This design was run with a modified .lib file in place of the original IHP SG13G2 PDK's. Gate delays, capacitances and power were changed (see the excerpt below), so these are not the results of the original IHP SG13G2. The PDK's .lef, .gds and wire RC files are unchanged.

[src/rtl/cpu_pkg.sv]
// Shared CPU register-file types and constants.
// Pure declarations: no logic, no latency.
// No flow control of its own; users carry valid/ready alongside.
package cpu_pkg;

    localparam int ADDR_W = 5;
    localparam int DATA_W = 32;

    localparam logic [ADDR_W-1:0] REG_ZERO = '0;

    typedef struct packed {
        logic [ADDR_W-1:0] rd;
        logic [DATA_W-1:0] data;
    } wb_entry_t;

endpackage

[src/rtl/reg_wb_ctrl_if.sv]
// Bundle of producer, decode and reg_file write-port signals around reg_wb_ctrl.
// Pure wiring, zero latency.
// lsu_ready / issue_ready are the only backpressure signals; ALU has none.
interface reg_wb_ctrl_if #(
    parameter int ADDR_W = cpu_pkg::ADDR_W,
    parameter int DATA_W = cpu_pkg::DATA_W
);
    logic              alu_valid;
    logic [ADDR_W-1:0] alu_rd;
    logic [DATA_W-1:0] alu_data;

    logic              lsu_valid;
    logic              lsu_ready;
    logic [ADDR_W-1:0] lsu_rd;
    logic [DATA_W-1:0] lsu_data;

    logic              issue_valid;
    logic [ADDR_W-1:0] issue_rd;
    logic              issue_ready;

    logic [ADDR_W-1:0] rs1;
    logic [ADDR_W-1:0] rs2;
    logic              rs1_busy;
    logic              rs2_busy;
    logic              rs1_fwd_valid;
    logic [DATA_W-1:0] rs1_fwd_data;
    logic              rs2_fwd_valid;
    logic [DATA_W-1:0] rs2_fwd_data;

    logic [ADDR_W-1:0] rd;
    logic [DATA_W-1:0] write_data;
    logic              write_enable;

    // master: the pipeline side driving producers and decode lookups
    modport master (
        output alu_valid, alu_rd, alu_data,
        output lsu_valid, lsu_rd, lsu_data,
        output issue_valid, issue_rd,
        output rs1, rs2,
        input  lsu_ready, issue_ready,
        input  rs1_busy, rs2_busy,
        input  rs1_fwd_valid, rs1_fwd_data, rs2_fwd_valid, rs2_fwd_data,
        input  rd, write_data, write_enable
    );

    modport slave (
        input  alu_valid, alu_rd, alu_data,
        input  lsu_valid, lsu_rd, lsu_data,
        input  issue_valid, issue_rd,
        input  rs1, rs2,
        output lsu_ready, issue_ready,
        output rs1_busy, rs2_busy,
        output rs1_fwd_valid, rs1_fwd_data, rs2_fwd_valid, rs2_fwd_data,
        output rd, write_data, write_enable
    );

endinterface

[src/rtl/wb_fifo.sv]
// Writeback queue holding long-latency results (rd, data) in arrival order.
// Latency: head valid the cycle after push; no push-to-head bypass.
// Backpressure: full asserted at DEPTH entries; push while full / pop while empty are ignored.
module wb_fifo
    import cpu_pkg::*;
#(
    parameter int DEPTH = 4
) (
    input  logic      clk,
    input  logic      rst,
    input  logic      push,
    input  wb_entry_t din,
    input  logic      pop,
    output logic      full,
    output logic      empty,
    output wb_entry_t head
);

    localparam int PW = (DEPTH > 1) ? $clog2(DEPTH) : 1;
    localparam logic [PW-1:0] PTR_ONE  = PW'(1);
    localparam logic [PW:0]   CNT_ONE  = (PW + 1)'(1);
    localparam logic [PW:0]   CNT_FULL = (PW + 1)'(DEPTH);

    wb_entry_t       mem [DEPTH];
    logic [PW-1:0]   wr_ptr;
    logic [PW-1:0]   rd_ptr;
    logic [PW:0]     count;
    logic            do_push;
    logic            do_pop;

    assign full    = (count == CNT_FULL);
    assign empty   = (count == '0);
    assign do_push = push && !full;
    assign do_pop  = pop && !empty;
    assign head    = mem[rd_ptr];

    // DEPTH is a power of two, so natural pointer overflow is the modulo wrap
    always_ff @(posedge clk) begin
        if (rst) begin
            wr_ptr <= '0;
            rd_ptr <= '0;
            count  <= '0;
        end else begin
            if (do_push) wr_ptr <= wr_ptr + PTR_ONE;
            if (do_pop)  rd_ptr <= rd_ptr + PTR_ONE;
            case ({do_push, do_pop})
                2'b10:   count <= count + CNT_ONE;
                2'b01:   count <= count - CNT_ONE;
                default: count <= count;
            endcase
        end
    end

    always_ff @(posedge clk) begin
        if (do_push) mem[wr_ptr] <= din;
    end

endmodule

[src/rtl/reg_wb_ctrl.sv]
// reg_file write-port arbiter (ALU first, queued LSU results otherwise) plus busy scoreboard/forwarding; optional WB_STATS_EN counters.
// Latency: ALU result written same cycle; queued result no earlier than the cycle after enqueue.
// Backpressure: lsu_ready = !full (ignores same-cycle dequeue); issue_ready drops on WAW against a pending rd.
module reg_wb_ctrl #(
    parameter int DEPTH  = 4,
    parameter int ADDR_W = cpu_pkg::ADDR_W,
    parameter int DATA_W = cpu_pkg::DATA_W
) (
    input  logic         clk,
    input  logic         rst,
    reg_wb_ctrl_if.slave bus
`ifdef WB_STATS_EN
    ,
    output logic [31:0]  stat_alu_wr,
    output logic [31:0]  stat_q_wr,
    output logic [31:0]  stat_lsu_stall
`endif
);

    localparam int NREG = 1 << ADDR_W;

    cpu_pkg::wb_entry_t push_entry;
    cpu_pkg::wb_entry_t head;
    logic               full;
    logic               empty;
    logic               push;
    logic               pop;

    logic               src_vld;
    logic [ADDR_W-1:0]  wb_rd;
    logic [DATA_W-1:0]  wb_data;
    logic               wb_en;

    logic [NREG-1:0]    busy;
    logic [NREG-1:0]    busy_nxt;
    logic               issue_set;

    assign push_entry.rd   = bus.lsu_rd;
    assign push_entry.data = bus.lsu_data;

    assign bus.lsu_ready = rst || !full;
    assign push          = !rst && bus.lsu_valid && !full;

    wb_fifo #(.DEPTH(DEPTH)) u_fifo (
        .clk   (clk),
        .rst   (rst),
        .push  (push),
        .din   (push_entry),
        .pop   (pop),
        .full  (full),
        .empty (empty),
        .head  (head)
    );

    // ALU has strict priority; a starved queue simply waits for an idle ALU cycle
    always_comb begin
        src_vld = 1'b0;
        wb_rd   = '0;
        wb_data = '0;
        pop     = 1'b0;
        if (!rst) begin
            if (bus.alu_valid) begin
                src_vld = 1'b1;
                wb_rd   = bus.alu_rd;
                wb_data = bus.alu_data;
            end else if (!empty) begin
                src_vld = 1'b1;
                wb_rd   = head.rd;
                wb_data = head.data;
                pop     = 1'b1;
            end
        end
    end

    assign wb_en            = src_vld && (wb_rd != cpu_pkg::REG_ZERO);
    assign bus.rd           = wb_rd;
    assign bus.write_data   = wb_data;
    assign bus.write_enable = wb_en;

    assign bus.rs1_fwd_valid = wb_en && (wb_rd == bus.rs1) && (bus.rs1 != cpu_pkg::REG_ZERO);
    assign bus.rs2_fwd_valid = wb_en && (wb_rd == bus.rs2) && (bus.rs2 != cpu_pkg::REG_ZERO);
    assign bus.rs1_fwd_data  = bus.rs1_fwd_valid ? wb_data : '0;
    assign bus.rs2_fwd_data  = bus.rs2_fwd_valid ? wb_data : '0;

    // busy is gated by rst because the register only clears at the end of the reset cycle
    assign bus.rs1_busy    = !rst && busy[bus.rs1] && !bus.rs1_fwd_valid;
    assign bus.rs2_busy    = !rst && busy[bus.rs2] && !bus.rs2_fwd_valid;
    assign bus.issue_ready = rst || !busy[bus.issue_rd];

    assign issue_set = !rst && bus.issue_valid && bus.issue_ready
                       && (bus.issue_rd != cpu_pkg::REG_ZERO);

    // Clear first, then set, so a new issue to the retiring rd stays pending
    always_comb begin
        busy_nxt = busy;
        if (pop && (head.rd != cpu_pkg::REG_ZERO)) busy_nxt[head.rd] = 1'b0;
        if (issue_set) busy_nxt[bus.issue_rd] = 1'b1;
        busy_nxt[0] = 1'b0;
    end

    always_ff @(posedge clk) begin
        if (rst) busy <= '0;
        else     busy <= busy_nxt;
    end

`ifdef WB_STATS_EN
    always_ff @(posedge clk) begin
        if (rst) begin
            stat_alu_wr    <= '0;
            stat_q_wr      <= '0;
            stat_lsu_stall <= '0;
        end else begin
            if (bus.alu_valid && wb_en)             stat_alu_wr    <= stat_alu_wr + 32'd1;
            if (pop)                                stat_q_wr      <= stat_q_wr + 32'd1;
            if (bus.lsu_valid && !bus.lsu_ready)    stat_lsu_stall <= stat_lsu_stall + 32'd1;
        end
    end
`endif

endmodule

[src/flat_wrapper.sv]
// flat-port wrapper written by rule: the top's interface ports become plain ports
module reg_wb_ctrl_flat 
#(
    parameter int DEPTH  = 4,
    parameter int ADDR_W = cpu_pkg::ADDR_W,
    parameter int DATA_W = cpu_pkg::DATA_W
)
  (clk, rst, bus_alu_valid, bus_alu_rd, bus_alu_data, bus_lsu_valid, bus_lsu_rd, bus_lsu_data, bus_issue_valid, bus_issue_rd, bus_rs1, bus_rs2, bus_lsu_ready, bus_issue_ready, bus_rs1_busy, bus_rs2_busy, bus_rs1_fwd_valid, bus_rs1_fwd_data, bus_rs2_fwd_valid, bus_rs2_fwd_data, bus_rd, bus_write_data, bus_write_enable);
  reg_wb_ctrl_if #(.ADDR_W(ADDR_W), .DATA_W(DATA_W)) bus_i ();
  input  logic clk;
  input  logic rst;
  input wire logic [$bits(bus_i.alu_valid)-1:0] bus_alu_valid;
  input wire logic [$bits(bus_i.alu_rd)-1:0] bus_alu_rd;
  input wire logic [$bits(bus_i.alu_data)-1:0] bus_alu_data;
  input wire logic [$bits(bus_i.lsu_valid)-1:0] bus_lsu_valid;
  input wire logic [$bits(bus_i.lsu_rd)-1:0] bus_lsu_rd;
  input wire logic [$bits(bus_i.lsu_data)-1:0] bus_lsu_data;
  input wire logic [$bits(bus_i.issue_valid)-1:0] bus_issue_valid;
  input wire logic [$bits(bus_i.issue_rd)-1:0] bus_issue_rd;
  input wire logic [$bits(bus_i.rs1)-1:0] bus_rs1;
  input wire logic [$bits(bus_i.rs2)-1:0] bus_rs2;
  output wire logic [$bits(bus_i.lsu_ready)-1:0] bus_lsu_ready;
  output wire logic [$bits(bus_i.issue_ready)-1:0] bus_issue_ready;
  output wire logic [$bits(bus_i.rs1_busy)-1:0] bus_rs1_busy;
  output wire logic [$bits(bus_i.rs2_busy)-1:0] bus_rs2_busy;
  output wire logic [$bits(bus_i.rs1_fwd_valid)-1:0] bus_rs1_fwd_valid;
  output wire logic [$bits(bus_i.rs1_fwd_data)-1:0] bus_rs1_fwd_data;
  output wire logic [$bits(bus_i.rs2_fwd_valid)-1:0] bus_rs2_fwd_valid;
  output wire logic [$bits(bus_i.rs2_fwd_data)-1:0] bus_rs2_fwd_data;
  output wire logic [$bits(bus_i.rd)-1:0] bus_rd;
  output wire logic [$bits(bus_i.write_data)-1:0] bus_write_data;
  output wire logic [$bits(bus_i.write_enable)-1:0] bus_write_enable;
  assign bus_i.alu_valid = bus_alu_valid;
  assign bus_i.alu_rd = bus_alu_rd;
  assign bus_i.alu_data = bus_alu_data;
  assign bus_i.lsu_valid = bus_lsu_valid;
  assign bus_i.lsu_rd = bus_lsu_rd;
  assign bus_i.lsu_data = bus_lsu_data;
  assign bus_i.issue_valid = bus_issue_valid;
  assign bus_i.issue_rd = bus_issue_rd;
  assign bus_i.rs1 = bus_rs1;
  assign bus_i.rs2 = bus_rs2;
  assign bus_lsu_ready = bus_i.lsu_ready;
  assign bus_issue_ready = bus_i.issue_ready;
  assign bus_rs1_busy = bus_i.rs1_busy;
  assign bus_rs2_busy = bus_i.rs2_busy;
  assign bus_rs1_fwd_valid = bus_i.rs1_fwd_valid;
  assign bus_rs1_fwd_data = bus_i.rs1_fwd_data;
  assign bus_rs2_fwd_valid = bus_i.rs2_fwd_valid;
  assign bus_rs2_fwd_data = bus_i.rs2_fwd_data;
  assign bus_rd = bus_i.rd;
  assign bus_write_data = bus_i.write_data;
  assign bus_write_enable = bus_i.write_enable;
  reg_wb_ctrl #(.DEPTH(DEPTH), .ADDR_W(ADDR_W), .DATA_W(DATA_W)) u_core (.clk(clk), .rst(rst), .bus(bus_i));
endmodule
[config.mk]
export PLATFORM = ihp-sg13g2
export DESIGN_NAME = reg_wb_ctrl_flat
export DESIGN_NICKNAME = d
export VERILOG_FILES = /design/src/rtl/cpu_pkg.sv /design/src/rtl/reg_wb_ctrl_if.sv /design/src/rtl/wb_fifo.sv /design/src/rtl/reg_wb_ctrl.sv /design/src/flat_wrapper.sv
export SDC_FILE = /design/constraint.sdc
export NUM_CORES = 1
export LEC_CHECK = 0
export BUFFER_PORTS_ARGS = -buffer_cell sg13g2_buf_2
export CAP_MARGIN = 40
export CORE_UTILIZATION = 55
export DETAILED_ROUTE_END_ITERATION = 10
export GPL_ROUTABILITY_DRIVEN = 0
export GPL_TIMING_DRIVEN = 1
export LIB_FILES = /design/modified/sg13g2_stdcell_typ_1p20V_25C.lib
export PLACE_DENSITY = 0.78
export SLEW_MARGIN = 20
export SYNTH_ARGS = -nofsm -noshare
export SYNTH_HDL_FRONTEND = slang
export SYNTH_SLANG_ARGS = --single-unit
[constraint.sdc]
create_clock -name clk -period 1.45 [get_ports clk]
set_input_delay 0.145 -clock clk [delete_from_list [all_inputs] [get_ports clk]]
set_output_delay 0.145 -clock clk [all_outputs]
set_load 0.02 [all_outputs]
[ihp-sg13g2_excerpts/config.mk]
# Some lines of ihp-sg13g2/config.mk
# The design's config.mk overrides what is set with ?=.
export DONT_USE_CELLS += \
sg13g2_lgcp_1 \
sg13g2_sighold \
sg13g2_slgcp_1 \
sg13g2_dfrbp_2
export CORE_MARGIN ?= 17.5
export PLACE_DENSITY ?= 0.65
export MIN_ROUTING_LAYER    ?= Metal2
export MAX_ROUTING_LAYER    ?= Metal5
[ihp-sg13g2_excerpts/tech.lef]
# Some lines of ihp-sg13g2/lef/sg13g2_tech.lef
LAYER Metal1
  TYPE ROUTING ;
  DIRECTION HORIZONTAL ;
  PITCH 0.42 ;
  WIDTH 0.16 ;
END Metal1
LAYER Metal2
  TYPE ROUTING ;
  DIRECTION VERTICAL ;
  PITCH 0.48 ;
  WIDTH 0.20 ;
END Metal2
LAYER Metal3
  TYPE ROUTING ;
  DIRECTION HORIZONTAL ;
  PITCH 0.42 ;
  WIDTH 0.20 ;
END Metal3
LAYER Metal4
  TYPE ROUTING ;
  DIRECTION VERTICAL ;
  PITCH 0.48 ;
  WIDTH 0.20 ;
END Metal4
LAYER Metal5
  TYPE ROUTING ;
  DIRECTION HORIZONTAL ;
  PITCH 0.42 ;
  WIDTH 0.20 ;
END Metal5
# Some lines of ihp-sg13g2/lef/sg13g2_stdcell.lef
SITE CoreSite
  CLASS CORE ;
  SIZE 0.48 BY 3.78 ;
END CoreSite
[ihp-sg13g2_excerpts/setRC.tcl]
# Some lines of ihp-sg13g2/setRC.tcl
# kohm/um and pF/um, for estimates until the routed wires are extracted.
set_layer_rc -layer Metal2 -resistance 2.53519E-03 -capacitance 1.69121E-04
set_layer_rc -layer Metal3 -resistance 1.54329E-03 -capacitance 1.82832E-04
set_layer_rc -layer Metal4 -resistance 6.31424E-04 -capacitance 1.66454E-04
set_layer_rc -layer Metal5 -resistance 6.84051E-04 -capacitance 8.57431E-05
set_wire_rc -signal -resistance 2.07259E-03 -capacitance 1.73072E-04
set_wire_rc -clock -resistance 2.48603E-03 -capacitance 1.44812E-04
[ihp-sg13g2_excerpts/modified/cells.lib]
/* modified .lib (not the original values) */
/* An excerpt, not the whole library; the values are the modified ones that the flow read. Cells:
   for some kinds of gate, the type with the most instances after synthesis of the first run. Some
   cells of the worst setup path after synthesis of the first run are included. Delay tables are
   given for some arcs of that path, cut to the rows and columns near its slews and loads. Where
   several tables fit an arc's edges, the slowest sets its delay; tables that set no delay on this
   path are left out. The other tables are samples, cut to their first index points. Other cells,
   attributes and tables are omitted. */
/* /design/modified/sg13g2_stdcell_typ_1p20V_25C.lib (modified) */
library (sg13g2_stdcell_typ_1p20V_25C) {
  delay_model : table_lookup;
  capacitive_load_unit (1,pf);
  leakage_power_unit : "1pW";
  time_unit : "1ns";
  voltage_unit : "1V";
  input_threshold_pct_fall : 50;
  input_threshold_pct_rise : 50;
  nom_voltage : 1.2;
  output_threshold_pct_fall : 50;
  output_threshold_pct_rise : 50;
  slew_lower_threshold_pct_fall : 20;
  slew_lower_threshold_pct_rise : 20;
  slew_upper_threshold_pct_fall : 80;
  slew_upper_threshold_pct_rise : 80;
  power_lut_template (POWER_7x7ds1) {
    variable_1 : input_transition_time;
    variable_2 : total_output_net_capacitance;
  }
  lu_table_template (TIMING_DELAY_7x7ds1) {
    variable_1 : input_net_transition;
    variable_2 : total_output_net_capacitance;
  }
  power_lut_template (passive_POWER_7x1ds1) {
    variable_1 : input_transition_time;
  }
  cell (sg13g2_a21o_1) {
    area : 12.7008;
    pin (X) {
      direction : "output";
      function : "((A1*A2)+B1)";
      timing () {
        related_pin : "A1";
        timing_sense : positive_unate;
        timing_type : combinational;
        when : "!B1";
        cell_fall (TIMING_DELAY_7x7ds1) {
          index_1 ("0.0186, 0.0966");
          index_2 ("0.001, 0.0234");
          values ( \
            "0.0561391, 0.0949587", \
            "0.0743675, 0.1136" \
          );
        }
      }
    }
    pin (A1) {
      direction : "input";
      capacitance : 0.00271758;
    }
    pin (A2) {
      direction : "input";
      capacitance : 0.00280734;
    }
    pin (B1) {
      direction : "input";
      capacitance : 0.00263163;
    }
  }
  cell (sg13g2_a22oi_1) {
    area : 10.8486;
    cell_leakage_power : 293.005;
    pin (Y) {
      direction : "output";
      function : "!((A1*A2)+(B1*B2))";
    }
    pin (A1) {
      direction : "input";
      capacitance : 0.00310361;
    }
    pin (A2) {
      direction : "input";
      capacitance : 0.00309569;
    }
    pin (B1) {
      direction : "input";
      capacitance : 0.00303787;
    }
    pin (B2) {
      direction : "input";
      capacitance : 0.00301539;
    }
  }
  cell (sg13g2_and3_1) {
    area : 12.7008;
    cell_leakage_power : 214.127;
    pin (X) {
      direction : "output";
      function : "(A*B*C)";
      timing () {
        related_pin : "C";
        timing_sense : positive_unate;
        timing_type : combinational;
        cell_fall (TIMING_DELAY_7x7ds1) {
          index_1 ("0.0186, 0.0966");
          index_2 ("0.001, 0.0234");
          values ( \
            "0.0483874, 0.0894656", \
            "0.0753186, 0.1169" \
          );
        }
      }
    }
    pin (A) {
      direction : "input";
      capacitance : 0.00276393;
    }
    pin (B) {
      direction : "input";
      capacitance : 0.00274071;
    }
    pin (C) {
      direction : "input";
      capacitance : 0.0027495;
    }
  }
  cell (sg13g2_buf_1) {
    area : 7.2576;
    cell_leakage_power : 321.022;
    pin (X) {
      direction : "output";
      function : "A";
    }
    pin (A) {
      direction : "input";
      capacitance : 0.00205968;
    }
  }
  cell (sg13g2_buf_4) {
    area : 14.5152;
    pin (X) {
      direction : "output";
      function : "A";
      timing () {
        related_pin : "A";
        timing_sense : positive_unate;
        timing_type : combinational;
        cell_fall (TIMING_DELAY_7x7ds1) {
          index_1 ("0.0186, 0.0966");
          index_2 ("0.001, 0.0936");
          values ( \
            "0.0368423, 0.0747211", \
            "0.0589086, 0.0973824" \
          );
        }
      }
    }
    pin (A) {
      direction : "input";
      capacitance : 0.00336896;
    }
  }
  cell (sg13g2_dfrbpq_1) {
    area : 48.9888;
    cell_leakage_power : 786.195;
    pin (Q) {
      direction : "output";
      function : "IQ";
      timing () {
        related_pin : "CLK";
        timing_sense : non_unate;
        timing_type : rising_edge;
        cell_fall (TIMING_DELAY_7x7ds1) {
          index_1 ("0.0186, 0.0966");
          index_2 ("0.001, 0.0234");
          values ( \
            "0.131142, 0.17775", \
            "0.16311, 0.209825" \
          );
        }
      }
    }
    pin (CLK) {
      direction : "input";
      capacitance : 0.0025758;
      internal_power () {
        rise_power (passive_POWER_7x1ds1) {
          index_1 ("0.0186, 0.0966, 0.174");
          values ( \
            "0.0156865, 0.0151379, 0.0151754" \
          );
        }
      }
    }
    pin (D) {
      direction : "input";
      capacitance : 0.00132025;
    }
    pin (RESET_B) {
      direction : "input";
      capacitance : 0.00473059;
    }
    ff (IQ,IQN) {
      clear : "RESET_B'";
      clocked_on : "CLK";
      next_state : "D";
    }
  }
  cell (sg13g2_inv_1) {
    area : 5.4432;
    cell_leakage_power : 183.969;
    pin (Y) {
      direction : "output";
      function : "!(A)";
      timing () {
        related_pin : "A";
        timing_sense : negative_unate;
        timing_type : combinational;
        cell_rise (TIMING_DELAY_7x7ds1) {
          index_1 ("0.0186, 0.0966, 0.174");
          index_2 ("0.001, 0.0234, 0.039");
          values ( \
            "0.0207703, 0.0857459, 0.129418", \
            "0.0402317, 0.128653, 0.174065", \
            "0.0499539, 0.16264, 0.213349" \
          );
        }
      }
    }
    pin (A) {
      direction : "input";
      capacitance : 0.00398576;
    }
  }
  cell (sg13g2_mux2_1) {
    area : 18.144;
    cell_leakage_power : 418.776;
    pin (X) {
      direction : "output";
      function : "(!S*A0)+(S*A1)";
      timing () {
        related_pin : "A0";
        timing_sense : positive_unate;
        timing_type : combinational;
        cell_rise (TIMING_DELAY_7x7ds1) {
          index_1 ("0.0186, 0.0966, 0.174");
          index_2 ("0.001, 0.0234, 0.039");
          values ( \
            "0.0521009, 0.0986729, 0.127947", \
            "0.0755211, 0.122313, 0.15165", \
            "0.0914583, 0.138839, 0.16827" \
          );
        }
      }
      internal_power () {
        related_pin : "S";
        rise_power (POWER_7x7ds1) {
          index_1 ("0.0186, 0.0966, 0.174");
          index_2 ("0.001, 0.0234, 0.039");
          values ( \
            "0.00980291, 0.010214, 0.0102437", \
            "0.00970426, 0.0100945, 0.0101575", \
            "0.00967057, 0.00998431, 0.0100508" \
          );
        }
      }
    }
    pin (A0) {
      direction : "input";
      capacitance : 0.00258591;
    }
    pin (A1) {
      direction : "input";
      capacitance : 0.00268269;
    }
    pin (S) {
      direction : "input";
      capacitance : 0.00469679;
    }
  }
  cell (sg13g2_nand2_1) {
    area : 7.2576;
    cell_leakage_power : 209.614;
    pin (Y) {
      direction : "output";
      function : "!(A*B)";
    }
    pin (A) {
      direction : "input";
      capacitance : 0.00271277;
    }
    pin (B) {
      direction : "input";
      capacitance : 0.00279943;
    }
  }
  cell (sg13g2_nand4_1) {
    area : 10.8864;
    pin (Y) {
      direction : "output";
      function : "!(A*B*C*D)";
      timing () {
        related_pin : "C";
        timing_sense : negative_unate;
        timing_type : combinational;
        cell_fall (TIMING_DELAY_7x7ds1) {
          index_1 ("0.0186, 0.0966");
          index_2 ("0.001, 0.0234, 0.039");
          values ( \
            "0.0483057, 0.15684, 0.231569", \
            "0.0639524, 0.175132, 0.250116" \
          );
        }
      }
    }
    pin (A) {
      direction : "input";
      capacitance : 0.00269877;
    }
    pin (B) {
      direction : "input";
      capacitance : 0.00282972;
    }
    pin (C) {
      direction : "input";
      capacitance : 0.00284733;
    }
    pin (D) {
      direction : "input";
      capacitance : 0.00281938;
    }
  }
  cell (sg13g2_nor2_1) {
    area : 7.2576;
    pin (Y) {
      direction : "output";
      function : "!(A+B)";
      timing () {
        related_pin : "A";
        timing_sense : negative_unate;
        timing_type : combinational;
        cell_rise (TIMING_DELAY_7x7ds1) {
          index_1 ("0.0186, 0.0966");
          index_2 ("0.001, 0.0234");
          values ( \
            "0.039431, 0.162542", \
            "0.061674, 0.191798" \
          );
        }
      }
    }
    pin (A) {
      direction : "input";
      capacitance : 0.00301027;
    }
    pin (B) {
      direction : "input";
      capacitance : 0.00288987;
    }
  }
  cell (sg13g2_nor2_2) {
    area : 10.8864;
    cell_leakage_power : 374.846;
    pin (Y) {
      direction : "output";
      function : "!(A+B)";
    }
    pin (A) {
      direction : "input";
      capacitance : 0.00574529;
    }
    pin (B) {
      direction : "input";
      capacitance : 0.00554828;
    }
  }
  cell (sg13g2_o21ai_1) {
    area : 9.072;
    cell_leakage_power : 358.391;
    pin (Y) {
      direction : "output";
      function : "!((A1+A2)*B1)";
      timing () {
        related_pin : "A1";
        timing_sense : negative_unate;
        timing_type : combinational;
        cell_rise (TIMING_DELAY_7x7ds1) {
          index_1 ("0.0186, 0.0966, 0.174");
          index_2 ("0.001, 0.0234");
          values ( \
            "0.0380997, 0.127467", \
            "0.0543485, 0.145938", \
            "0.0649139, 0.161746" \
          );
        }
      }
      internal_power () {
        related_pin : "B1";
        rise_power (POWER_7x7ds1) {
          index_1 ("0.0186, 0.0966");
          index_2 ("0.001, 0.0234");
          values ( \
            "0.0027273, 0.00355435", \
            "0.00248032, 0.00317425" \
          );
        }
      }
    }
    pin (A1) {
      direction : "input";
      capacitance : 0.00448416;
    }
    pin (A2) {
      direction : "input";
      capacitance : 0.004443;
    }
    pin (B1) {
      direction : "input";
      capacitance : 0.00426881;
    }
  }
  cell (sg13g2_or2_1) {
    area : 9.072;
    cell_leakage_power : 201.066;
    pin (X) {
      direction : "output";
      function : "(A+B)";
    }
    pin (A) {
      direction : "input";
      capacitance : 0.00286375;
    }
    pin (B) {
      direction : "input";
      capacitance : 0.00266466;
    }
  }
  cell (sg13g2_or3_1) {
    area : 12.7008;
    pin (X) {
      direction : "output";
      function : "(A+B+C)";
      timing () {
        related_pin : "A";
        timing_sense : positive_unate;
        timing_type : combinational;
        cell_fall (TIMING_DELAY_7x7ds1) {
          index_1 ("0.0186, 0.0966");
          index_2 ("0.001, 0.0234");
          values ( \
            "0.128976, 0.201672", \
            "0.155174, 0.22802" \
          );
        }
      }
    }
    pin (A) {
      direction : "input";
      capacitance : 0.00300931;
    }
    pin (B) {
      direction : "input";
      capacitance : 0.00293205;
    }
    pin (C) {
      direction : "input";
      capacitance : 0.00278757;
    }
  }
  cell (sg13g2_tiehi) {
    area : 7.2576;
    cell_leakage_power : 142.843;
    pin (L_HI) {
      direction : "output";
      function : "1";
    }
  }
  cell (sg13g2_xnor2_1) {
    area : 14.5152;
    pin (Y) {
      direction : "output";
      function : "!(A^B)";
      timing () {
        related_pin : "B";
        timing_sense : non_unate;
        timing_type : combinational;
        cell_rise (TIMING_DELAY_7x7ds1) {
          index_1 ("0.0186, 0.0966");
          index_2 ("0.001, 0.0234, 0.039");
          values ( \
            "0.0485542, 0.185616, 0.27834", \
            "0.0777023, 0.22271, 0.315732" \
          );
        }
      }
    }
    pin (A) {
      direction : "input";
      capacitance : 0.00528448;
    }
    pin (B) {
      direction : "input";
      capacitance : 0.00478301;
    }
  }
  cell (sg13g2_xor2_1) {
    area : 14.5152;
    cell_leakage_power : 454.65;
    pin (X) {
      direction : "output";
      function : "(A^B)";
    }
    pin (A) {
      direction : "input";
      capacitance : 0.00540055;
    }
    pin (B) {
      direction : "input";
      capacitance : 0.00482747;
    }
  }
}
The following results are with the modified .lib, not the original.
# After elaboration in Yosys (flattened, before gate mapping)
# Memory sizes are Yosys's and may differ from the RTL's. A register that Yosys moved wholly into a read port is not among the register bits.
# Cells that the tools add are included.
[totals]
ram_bits = 148
input_bits = 94
latch_bits = 0
regBits = 39
mem_bits_ro = 0
elab_cells = 88
output_inout_bits = 108
mem_count = 1
[op_classes]
shift = 0
multipliers = 0
n_bitwise = 3
n_eq_ne = 5
n_div = 0
n_mux = 30
n_lt_le_gt_ge = 6
reduce_logical = 34
n_addsub = 4
[mem_list]
columns = ["memory", "words", "width", "rd", "rd_ports_with_merged_regs", "write_ports", "line", "text"]
rows = [
  ["u_core.u_fifo.mem", 4, 37, 1, 1, 1, "wb_fifo.sv:24", "wb_entry_t mem [DEPTH];"],
]
[ops]
columns = ["op", "count"]
rows = [
  ["32-bit 2-to-1 mux", 7],
  ["32-bit AND", 1],
  ["32-bit NOT", 1],
  ["32-bit OR", 1],
  ["5-bit nonzero test", 5],
  ["5-bit by 6-bit < comparator with 1-bit output (second input constant)", 4],
  ["1-bit logical AND", 19],
  ["1-bit binary-select mux with 5-bit select", 3],
  ["5-bit 2-to-1 mux", 3],
  ["1-bit 2-to-1 mux", 12],
  ["1-bit demux with 5-bit select", 2],
  ["5-bit equality test", 2],
  ["5-bit by 1-bit greater-or-equal comparator with 1-bit output (second input constant)", 2],
  ["1-bit zero test", 6],
  ["3-bit case mux with 2 select lines", 1],
  ["2-bit by 1-bit adder with 2-bit output (second input constant)", 2],
  ["2-bit 2-to-1 mux", 2],
  ["3-bit by 1-bit adder with 3-bit output (second input constant)", 1],
  ["3-bit equality test (second input constant)", 1],
  ["3-bit zero test", 1],
  ["3-bit by 1-bit subtractor with 3-bit output (second input constant)", 1],
  ["2-bit by 1-bit equality test with 1-bit output (second input constant)", 1],
  ["2-bit equality test (second input constant)", 1],
  ["1-bit logical OR", 2],
  ["2-bit nonzero test", 1],
]

# Depth between registers and ports, before layout
# Gate-level depths: netlist of the first run.
[depth]
ltp_word = 10
ltp_mapped = 12
ltp_nobuf = 6

# By module
# A second synthesis of the first run with hierarchy kept.
[unflattened]
cells_unflattened = 895
hier_area_um2 = 19511.7
[by_module_without_submodules]
columns = ["mod", "cells_per_inst", "n_inst", "area_per_inst_um2", "seq_area_each_um2"]
rows = [
  ["wb_fifo", 418, 1, 12795.1, 7691.2],
  ["reg_wb_ctrl", 477, 1, 6716.6, 1518.7],
]

# Worst setup path before layout of the first run
# OpenSTA, ideal clock, no wires.
[synth_path]
kind = "reg2out"
from = "reg u_core.u_fifo.count[0]"
to = "out bus_rs2_fwd_data[20]"
path_stages_with_launch = 12
n_path_buf = 5
required_time_ns = 1.305
arrival_time_ns = 0.935
slack_ns = 0.370
cell_sequence = "dfrbpq_1 > buf_8 > or3_1 > buf_4 > and3_1 > buf_4 > a21o_1 > buf_2 > xnor2_1 > nand4_1 > buf_4 > nor2_1"
[synth_via]
elab_chain_cells = 9
word_cells_on_any_way = 16
classes_between = "eq/ne (1); mux (10); reduce/logical (5)"
[synth_rtl]
columns = ["element", "line", "text"]
rows = [
  ["from (decl)", "wb_fifo.sv:27", "logic [PW:0] count;"],
  ["from (signal assigned)", "wb_fifo.sv:47", "2'b10: count <= count + CNT_ONE;"],
  ["from (signal assigned)", "wb_fifo.sv:48", "2'b01: count <= count - CNT_ONE;"],
  ["from (signal assigned)", "wb_fifo.sv:49", "default: count <= count;"],
  ["3-bit zero test (*)", "wb_fifo.sv:32", "assign empty = (count == '0);"],
  ["5-bit 2-to-1 mux (*)", "reg_wb_ctrl.sv:66", "end else if (!empty) begin"],
  ["5-bit 2-to-1 mux (*)", "reg_wb_ctrl.sv:62", "if (bus.alu_valid) begin"],
  ["5-bit 2-to-1 mux (*)", "reg_wb_ctrl.sv:61", "if (!rst) begin"],
  ["net bus_rd[1]", "flat_wrapper.sv:30", "output wire logic [$bits(bus_i.rd)-1:0] bus_rd;"],
  ["5-bit nonzero test", "reg_wb_ctrl.sv:75", "assign wb_en = src_vld && (wb_rd != cpu_pkg::REG_ZERO);"],
  ["1-bit logical AND", "reg_wb_ctrl.sv:75", ""],
  ["1-bit logical AND (*) (2 in series)", "reg_wb_ctrl.sv:81", "assign bus.rs2_fwd_valid = wb_en && (wb_rd == bus.rs2) && (bus.rs2 != cpu_pkg::REG_ZERO);"],
  ["32-bit 2-to-1 mux (*)", "reg_wb_ctrl.sv:83", "assign bus.rs2_fwd_data = bus.rs2_fwd_valid ? wb_data : '0;"],
  ["to (decl)", "flat_wrapper.sv:29", "output wire logic [$bits(bus_i.rs2_fwd_data)-1:0] bus_rs2_fwd_data;"],
]
# Mark *: on every way through the listed nets, which the timed path passes. The rest lies on a longest branch.

# Use of the excerpt's cells after synthesis of the first run
[synth_cells_by_type]
columns = ["lib_cell", "count", "total_area_um2"]
rows = [
  ["dfrbpq_1", 188, 9209.9],
  ["mux2_1", 154, 2794.2],
  ["o21ai_1", 70, 635.0],
  ["nor2_2", 58, 631.4],
  ["inv_1", 43, 234.1],
  ["buf_1", 39, 283.0],
  ["a22oi_1", 36, 390.5],
  ["nand2_1", 33, 239.5],
  ["nor2_1", 16, 116.1],
  ["buf_4", 11, 159.7],
  ["nand4_1", 9, 98.0],
  ["and3_1", 7, 88.9],
  ["or2_1", 6, 54.4],
  ["xor2_1", 4, 58.1],
  ["xnor2_1", 3, 43.5],
  ["a21o_1", 3, 38.1],
  ["or3_1", 1, 12.7],
  ["tiehi", 1, 7.3],
  ["other types (17)", 178, 3695.9],
  ["all cells", 860, 18790.4],
]

# Slew, load and delay along the worst setup path after synthesis of the first run
# OpenSTA, ideal clock, no wires.
[synth_path_start]
kind = "reg2out"
launch_clk_at_ns = 0.0000
[synth_arcs]
columns = ["lib_cell", "pins", "edges", "input_slew_ns", "fanout", "output_load_pF", "arc_delay_ns", "out_arrival_ns"]
rows = [
  ["dfrbpq_1", "CLK->Q", "rise->fall", 0.0000, 1, 0.0077, 0.1374, 0.1374],
  ["buf_8", "A->X", "fall->fall", 0.0286, 6, 0.0196, 0.0439, 0.1813],
  ["or3_1", "A->X", "fall->fall", 0.0138, 1, 0.0032, 0.1346, 0.3158],
  ["buf_4", "A->X", "fall->fall", 0.0339, 6, 0.0163, 0.0474, 0.3633],
  ["and3_1", "C->X", "fall->fall", 0.0165, 1, 0.0032, 0.0518, 0.4150],
  ["buf_4", "A->X", "fall->fall", 0.0162, 10, 0.0266, 0.0466, 0.4616],
  ["a21o_1", "A1->X", "fall->fall", 0.0206, 1, 0.0023, 0.0589, 0.5206],
  ["buf_2", "A->X", "fall->fall", 0.0158, 4, 0.0326, 0.0602, 0.5808],
  ["xnor2_1", "B->Y", "fall->rise", 0.0362, 1, 0.0030, 0.0672, 0.6480],
  ["nand4_1", "C->Y", "rise->fall", 0.0673, 1, 0.0032, 0.0690, 0.7171],
  ["buf_4", "A->X", "fall->fall", 0.0490, 7, 0.0576, 0.0687, 0.7858],
  ["nor2_1", "A->Y", "fall->rise", 0.0343, 1, 0.0200, 0.1495, 0.9353],
]
[synth_path_end]
arrival_time_ns = 0.9353
required_time_ns = 1.3050
slack_ns = 0.3697

The following results are with the modified .lib, not the original.
==> impl_results.md, run 1 <==
* Status: finished with violations
* Violated checks: fanout limit
* Pre-CTS setup slack at 0.0868 ns
* Post-synthesis mux area share at 0.274
* Worst VDD drop at 0.00889 V
* Ports at 202
* Slew Limit Fails at 0
* H-tree depth at 5
* Antenna violations before repair at 0
* Clk buf depth at 3
* Relative slew slack at 0.874
* Post-synthesis sequential area ratio at 0.490
* Cell area after synthesis at 18800 µm²
* Least-Margin Pin Slew at 0.316 ns
* Sink Count at 188
* Die Ht at 220 µm
* Post-route minimum period at 1.40 ns
* Yosys cell types at 35
* Diodes inserted at 0
* TritonCTS clock tree: done
* Worst Skew at 0.00573 ns
* Psw at 2.53 mW
* Hold WS at 0.0871 ns
* Setup crit start kind: flip-flop
* Drt initial violations at 444
* Most common cell after layout, fill and taps aside: buf_2
* Final hold violation count at 0
* ANT nets after route at 0
* Row Count at 48
* Share of layout cells above drive strength 1 at 0.261
* Routed length on Metal2 at 20800 µm
* Setup violations, final at 0
* Max-fanout violation count at 1
* Dominant combinational cell family by area after synthesis: multiplexers
* Post-DP HPWL at 30900 µm
* Total GRT Usage at 0.109
* Via count of the first global-routing pass at 8436
* Fmax at 0.712 GHz
* Clock power frac at 0.263
* Post-synth top area cell: dfrbpq_1
* Die W at 220 µm
* DIE AREA at 48300 µm²
* Crit end category: output port
* Tap cells at 0
* Final WL at 39800 µm
* Syn Area/Cell at 21.9 µm²
* Flop pwr share at 0.642
* First-pass GRT wire length at 60400 µm
* Yosys Warn Count at 1
* Drt wl/cell at 29.9 µm
* Crit path DAT at 1.26 ns
* Final WS setup at 0.0451 ns
* Compound-Gate Fraction of Synth Area at 0.0644
* Leakage at 1860 nW
* Routed wl Metal4 at 1110 µm
* DR vias at 7864
* Worst-path clk slew at 0.02 ns
* Leading post-synthesis cells by cell area: dfrbpq_1 49%, mux2_1 15%, mux4_1 13%
* CTS root buf: buf_8
* Switching Share at 0.140
* Top Metal Used: Metal5
* XOR/XNOR share of the synthesized area at 0.00541
* Cells after Synth at 860
* PD cells at 764 nW/µm²
* Pint at 15.5 mW
* Core area at 33400 µm²
* Area grow syn2layout at 25.5%
* Hold crit path type: primary input to flip-flop
* # DRC at 0
* Drt via density at 5.90
* Metal3 wire length at 17800 µm
* Most frequent cells in the layout: 217 x buf_2, 188 x tiehi, 186 x dfrbpq_1, 154 x mux2_1, 82 x buf_1
* Flops & latches, synth at 188
* Setup CP Type: flip-flop to output port
* Synth top area share at 0.490
* Crit-path max FO at 8
* Pin count of the biggest net entering global routing at 17
* Grt total ovfl at 0
* Insertion delay to the later sink of the worst-skew pair at 0.20 ns
* Buffers on Ports at 201
* First-pass iteration count of the detailed router at 5
* # nets final at 1425
* Initial Utilization at 0.562
* CTS buffer count at 49
* Simple-Gate Fraction of Synth Area at 0.105
* # Max-Cap Violations at 0
* Fin crit share at 0.969
* Comb power frac at 0.095
* CP required at 1.31 ns
-- state kept, by name, summed over array words and instances (netlist names), named ones only --
signal / count
u_core.busy: 31
u_core.u_fifo.count: 3
u_core.u_fifo.mem: 148
u_core.u_fifo.wr_ptr: 2
u_core.u_fifo.rd_ptr: 2
-- stage by stage --
stage,setup TNS [ns],instance area [µm²],util,instances,power [mW]
floorplan,0,20100,-,1047,12.8
global placement,0,21800,0.652,1260,13.2
detailed placement,0,21800,0.652,1260,13.3
CTS,0,23400,0.701,1323,18.0
global route,-1.71,23600,0.705,1333,18.5
finish,0,23600,0.705,1333,18.0
-- cells by family after synthesis --
family	after synthesis
mux	216
simple gates	203
flops	188
compound gates	124
buf+inv	121
xor+xnor	7
other cells	1
-- worst paths after layout --
path | slack, ns | depth (start not counted) | from | endpoint
setup reg to reg | 0.38 | 8 | u_core.u_fifo.count[1] | u_core.u_fifo.mem[0][14]
setup / recovery | 0.05 | 11 | flip-flop | bus_rs1_fwd_data[31]
hold reg to reg | 0.24 | 1 | u_core.u_fifo.mem[0][13] | u_core.u_fifo.mem[0][13]
hold / removal | 0.09 | 2 | bus_lsu_data[24] | u_core.u_fifo.mem[2][24]
-- Yosys cell counts --
cell        n
a21o_1      3
a21oi_1    13
a221oi_1    2
a22oi_1    36
and2_1      6
and3_1      7
and4_1      1
buf_1      39
buf_16      3
buf_2      17
buf_4      11
buf_8       7
dfrbpq_1  188
inv_1      43
inv_2       1
mux2_1    154
mux4_1     62
nand2_1    33
nand2b_1    5
nand3_1     8
nand3b_1    3
nand4_1     9
nor2_1     16
nor2_2     58
nor2b_1    42
nor2b_2     1
nor3_1      2
nor4_1      2
nor4_2      3
o21ai_1    70
or2_1       6
or3_1       1
tiehi       1
xnor2_1     3
xor2_1      4
-- worst max-delay path, stage by stage, from the launching register on --
cell      delay [ns]
dfrbpq_2        0.15
buf_8           0.05
mux4_1          0.14
nand4_1         0.11
and3_1          0.08
nor4_2          0.12
nand4_1         0.11
buf_1           0.06
buf_4           0.06
buf_4           0.05
nor2_1          0.05
buf_2           0.07
-- what timing repair did --
item	CTS	global route
pin swaps	4	14
gates resized for setup	4	19
setup buffers	10	10
hold buffers	0	0
setup endpoints to repair	73	67
-- per-layer routing --
layer   up-vias  global-route usage
Metal2     3607               0.268
Metal3      201               0.177
Metal1     4052                   -
Metal4        4                   0
Metal5        -                   0
-- power by group through the flow --
stage               Combinational, mW  Sequential, mW  Clock [mW]
floorplan                        1.30            11.5           0
detailed placement               1.64            11.6           0
finish                           1.72            11.6        4.74
global route                     1.85            11.6        4.98
global placement                 1.62            11.6           0
CTS                              1.69            11.6        4.76
-- area by class of cell --
cell class | count | area (µm²)
multi-input combinational | 550 | 8440
tie | 188 | 1360
inverter | 44 | 241
sequential | 188 | 9210
clock buffer | 53 | 1540
timing repair buffer | 310 | 2790
fill | 1448 | 9850
No activity file was read; power rests on OpenSTA's default activity.
==> run 2: changes to the inputs <==
- CTS_CLUSTER_DIAMETER: unset -> 40
- HOLD_SLACK_MARGIN: unset -> 0.12
The following results are with the modified .lib, not the original.
==> run 2 against run 1 <==
The flow still finishes with violations (fanout limit). Worst hold slack improved by 0.062 ns. Clock skew barely moved. Sequential power barely moved. Die area did not move. Sequential share of layout area fell by 0.99 points. Power rose by 0.35%. Cell count rose by 2.8%. Global-route usage rose by 0.15 points. Fmax rose by 0.18%. Setup slack improved by 0.0026 ns. Non-clock buffer count rose by 37. Combinational power rose by 4%. Critical path type unchanged. Critical endpoint unchanged. Highest routed layer unchanged.
==> impl_results.md, run 2 (synthesis gave the netlist of run 1 again) <==
* Status: finished with violations
* Violated checks: fanout limit
* Setup violations, final at 0
* Largest reg by FF count: u_core.u_fifo.mem
* TritonCTS clock tree: done
* Crit-path max FO at 8
* Hold crit path type: primary input to flip-flop
* Diodes inserted at 0
* Tot Pwr at 18.1 mW
* Top Registers: u_core.u_fifo.mem x148, u_core.busy x31, u_core.u_fifo.count x3
* Worst r2r path cells at 8
* CTS buffer count at 49
* Setup crit start kind: flip-flop
* # Max-Cap Violations at 0
* Fin crit share at 0.967
* Hold WS at 0.149 ns
* H-tree depth at 5
* Clk buf depth at 3
* Ports at 202
* Pin count of the biggest net entering global routing at 17
* Setup CP Type: flip-flop to output port
* Die W at 220 µm
* Initial Utilization at 0.562
* Worst setup path end: bus_rs1_fwd_data[31]
* Fmax at 0.713 GHz
* CP required at 1.31 ns
* Insertion delay to the later sink of the worst-skew pair at 0.20 ns
* Leakage at 1800 nW
* First-pass GRT wire length at 61500 µm
* Area grow syn2layout at 28.8%
* Post-DP HPWL at 30900 µm
* Slew Limit Fails at 0
* Pre-CTS setup slack at 0.0868 ns
* Final WS setup at 0.0477 ns
* Tap cells at 0
* CTS root buf: buf_8
* Worst reg-to-reg setup slack at 0.37 ns
* Worst-path clk slew at 0.02 ns
* # DRC at 0
* ANT nets after route at 0
* DIE AREA at 48300 µm²
* PD cells at 747 nW/µm²
* Die Ht at 220 µm
* Drt via density at 5.91
* Share of layout cells above drive strength 1 at 0.253
* # nets final at 1462
* Max reg flops at 148
* Capturing point of the worst reg2reg path: u_core.u_fifo.mem[0][14]
* Grt total ovfl at 0
* FF-to-FF Start: u_core.u_fifo.count[1]
* Final hold violation count at 0
* Drt wl/cell at 29.5 µm
* Most common cell after layout, fill and taps aside: buf_2
* Final WL at 40500 µm
* Antenna violations before repair at 0
* Core area at 33400 µm²
* Via count of the first global-routing pass at 8605
* DR vias at 8090
* Most frequent cells in the layout: 218 x buf_2, 188 x tiehi, 186 x dfrbpq_1, 154 x mux2_1, 81 x buf_1
* Buffers on Ports at 201
* Util after Layout at 0.724
* Worst Skew at 0.00609 ns
* Crit end category: output port
* Least-Margin Pin Slew at 0.302 ns
* Worst VDD drop at 0.00834 V
* Placed cells at 1260
* Crit path DAT at 1.26 ns
* Row Count at 48
* Drt initial violations at 429
* Total GRT Usage at 0.111
* Sink Count at 188
* Fin cells at 1370
* Post-route minimum period at 1.40 ns
* Relative slew slack at 0.880
* Max-fanout violation count at 1
* First-pass iteration count of the detailed router at 4
==> run 2: cell count changes in the layout (fill, tap and decap cells not counted), sizes merged <==
cell         delta
dlygate4sd3    +38
buf             -1
==> run 2: where the power goes <==
| group | internal, mW | switching (mW) |
|---|---|---|
| clock | 3.18 | 1.55 |
| sequential | 11.3 | 0.240 |
| combinational | 1.03 | 0.752 |
| total | 15.5 | 2.54 |
==> run 2: through the flow <==
step	TNS, ns	instance area [µm²]
4_1_cts	0	24100
2_1_floorplan	0	20100
6_report	0	24200
3_5_place_dp	0	21800
3_3_place_gp	0	21800
5_1_grt	-1.00	24200
==> run 2: area by class of cell <==
type / instances / area, µm²
fill: 1404 / 9240
sequential: 188 / 9210
multi-input combinational: 550 / 8440
timing repair buffer: 347 / 3410
clock buffer: 53 / 1540
tie: 188 / 1360
inverter: 44 / 241
==> run 2: worst max-delay path: stages (launching register included) <==
cell and delay, ns:
dfrbpq_2 0.15, buf_8 0.05, mux4_1 0.14, nand4_1 0.11
and3_1 0.08, nor4_2 0.12, nand4_1 0.10, buf_1 0.07
buf_8 0.05, buf_2 0.06, nor2_1 0.05, buf_2 0.06
==> run 2: routing by layer <==
layer | wire (µm) | track usage | share of wire | vias to the layer above
Metal1 | - | - | - | 4121
Metal4 | 1160 | 0 | 0.029 | 8
Metal2 | 21300 | 0.273 | 0.53 | 3744
Metal3 | 17900 | 0.178 | 0.44 | 217
Metal5 | 60 | 0 | 0.0015 | -
==> run 2: worst min-delay path by stage <==
stage / from / end / slack, ns / cells past startpoint
finish: bus_lsu_valid / u_core.u_fifo.count[0] / 0.15 / 4
global route: bus_lsu_valid / u_core.u_fifo.count[0] / 0.14 / 4
CTS: bus_lsu_valid / u_core.u_fifo.count[0] / 0.13 / 4
detailed placement: u_core.u_fifo.mem[1][12] / u_core.u_fifo.mem[1][12] / 0.24 / 1
global placement: u_core.u_fifo.mem[0][28] / u_core.u_fifo.mem[0][28] / 0.24 / 1
floorplan: u_core.u_fifo.wr_ptr[0] / u_core.u_fifo.wr_ptr[0] / 0.23 / 2
==> run 2: repair_timing <==
item,CTS,global route
hold buffers,38,0
hold endpoints to repair,149,0
setup buffers,10,9
setup endpoints to repair,73,67
gates resized for setup,4,18
pin swaps,4,14
==> run 3: changes to the inputs <==
- CAP_MARGIN: 40 -> 25
- clock period: 1.45 -> 1.33 ns (I/O delays scaled with it)
The following results are with the modified .lib, not the original.
==> run 3 against run 2 <==
The run ends with fanout limit, setup timing unresolved. Critical path depth unchanged. Largest cell class unchanged. Global-route usage up 0.080 points. Setup slack worse by 0.15 ns. Design area up 2.5%. Worst hold slack better by 0.0055 ns. First-iteration DRC count down 11%. Clock skew down 0.0023 ns. Largest power group unchanged.
==> impl_results.md, run 3 (synthesis gave the netlist of run 1 again) <==
* Die W at 220 µm
* Insertion delay to the later sink of the worst-skew pair at 0.20 ns
* Design area at 24800 µm²
* Most common cell after layout, fill and taps aside: buf_2
* First-pass iteration count of the detailed router at 5
* # DRC at 0
* Final hold violation count at 0
* Sink Count at 188
* Post-DP HPWL at 30600 µm
* Setup violations, final at 68
* Buffers on Ports at 201
* Pin count of the biggest net entering global routing at 17
* ANT nets after route at 0
* Crit end category: output port
* RSZ-0062 raised after global routing: yes
* Fin crit share at 1.08
* Cell family with most CP delay: simple AND/OR/NAND/NOR gates
* Buffers and inverters on the worst path at 5
* Capturing point of the worst reg2reg path: u_core.u_fifo.mem[0][29]
* TritonCTS clock tree: done
* Placed cells at 1263
* Critical Path Source: u_core.u_fifo.count[0]
* CTS buffer count at 49
* Drt initial violations at 382
* Share of layout cells above drive strength 1 at 0.274
* Worst Skew at 0.00375 ns
* Worst-path clk slew at 0.02 ns
* Leakage at 1760 nW
* Ports at 202
* Slew Limit Fails at 0
* HP Start: bus_issue_rd[2]
* Footprint of the multi-input gates at 8490 µm²
* Diodes inserted at 0
* Violated checks: fanout limit, setup timing
* Initial Utilization at 0.562
* CP required at 1.20 ns
* Worst r2r path cells at 8
* FF-to-FF Start: u_core.u_fifo.count[1]
* WP depth at 11
* Final WL at 41700 µm
* Via count of the first global-routing pass at 8591
* First-pass GRT wire length at 61600 µm
* Worst reg-to-reg setup slack at 0.22 ns
* Tap cells at 0
* Clk buf depth at 3
* Most Frequent Cell on Critical Path: buf_2
* Top Registers: u_core.u_fifo.mem x148, u_core.busy x31, u_core.u_fifo.count x3
* PD cells at 797 nW/µm²
* Setup crit start kind: flip-flop
* Drt via density at 5.86
* Final WS setup at -0.106 ns
* Worst setup path end: bus_rs2_fwd_data[26]
* CTS root buf: buf_8
* Die Ht at 220 µm
* Antenna violations before repair at 0
* Least-Margin Pin Slew at 0.236 ns
* Hold crit path type: primary input to flip-flop
* Worst VDD drop at 0.00651 V
* Max reg flops at 148
* Cell Chain, Critical Path: or3_1, and4_2, nor3_2, nor4_2, nand4_1, buf_2, buf_8, buf_16, buf_4, nor2_2, buf_2
* Routed wl Metal4 at 1190 µm
* Grt total ovfl at 0
* Fin cells at 1388
* Max incr delay on CP at 0.20 ns
* Relative slew slack at 0.906
* DIE AREA at 48300 µm²
* Total GRT Usage at 0.111
* Area grow syn2layout at 32.0%
* Core area at 33400 µm²
* H-tree depth at 5
* Crit-path slowest cell: nor4_2
* Fmax at 0.696 GHz
* # nets final at 1480
* # Max-Cap Violations at 0
* Largest reg by FF count: u_core.u_fifo.mem
* FF+latch area at 9210 µm²
* Crit-path max FO at 8
* Placed Area at 21800 µm²
* Most frequent cells in the layout: 229 x buf_2, 188 x tiehi, 187 x dfrbpq_1, 154 x mux2_1, 77 x buf_1
* Drt wl/cell at 30.1 µm
* Post-route minimum period at 1.44 ns
* Row Count at 48
* Max-fanout violation count at 1
* DR vias at 8134
* Status: finished with violations
* Setup CP Type: flip-flop to output port
* Crit path DAT at 1.30 ns
* Routed length on Metal2 at 22000 µm
* Metal3 wire length at 18600 µm
* Number of fillers in the final layout at 1359
==> run 3: cell count changes in the layout (fill, tap and decap cells not counted), moves of 2 or more <==
cell	before	now
buf_1	81	77
buf_16	16	26
buf_2	218	229
nor2_1	16	10
nor2_2	58	64
nor3_1	2	0
nor3_2	0	2
==> run 3: layer usage <==
metal,GRT usage,vias up,share of wire
Metal1,-,4172,-
Metal2,0.275,3785,0.53
Metal3,0.179,177,0.44
Metal4,0.00219,0,0.028
Metal5,0,-,0
==> run 3: final cells by class <==
class	instances	share of cell area
timing repair buffer	365	0.159
clock buffer	53	0.0621
inverter	44	0.0102
multi-input combinational	550	0.342
tie	188	0.0550
sequential	188	0.371
==> run 3: how the worst min path moves through the flow <==
| stage | end | slack [ns] | depth (start not counted) |
|---|---|---|---|
| 3_3_place_gp | u_core.u_fifo.mem[0][19] | 0.24 | 1 |
| 5_1_grt | u_core.busy[2] | 0.14 | 4 |
| 2_1_floorplan | u_core.u_fifo.mem[0][0] | 0.23 | 1 |
| 6_report | u_core.busy[2] | 0.15 | 4 |
| 4_1_cts | u_core.busy[2] | 0.13 | 4 |
| 3_5_place_dp | u_core.u_fifo.mem[0][36] | 0.24 | 1 |
==> run 3: through the flow <==
step	setup slack [ns]	power, mW	TNS, ns	hold WS [ns]	utilization
global placement	0.0715	14.4	0	0.238	0.652
detailed placement	0.0476	14.5	0	0.239	0.652
finish	-0.106	19.8	-4.87	0.154	0.742
global route	-0.171	20.2	-10.15	0.143	0.742
floorplan	0.262	14.0	0	0.226	-
CTS	-0.0254	19.7	-0.990	0.133	0.730
==> run 3: power breakdown <==
part	internal, mW	switching, mW	total, mW
registers	12.4	0.268	12.6
clock network	3.47	1.65	5.12
logic	1.17	0.842	2.01
==> run 3: timing repair <==
action / CTS / global route
hold buffers: 39 / 0
setup buffers: 26 / 13
hold endpoints to repair: 149 / 0
resized for setup: 47 / 33
pin swaps: 19 / 13
endpoints found under the setup margin: 85 / 93
==> run 3: worst min-delay path, cell delays in order <==
cell and delay (ns):
buf_2 0.05, nor2_1 0.05, nand2_1 0.06, o21ai_1 0.03
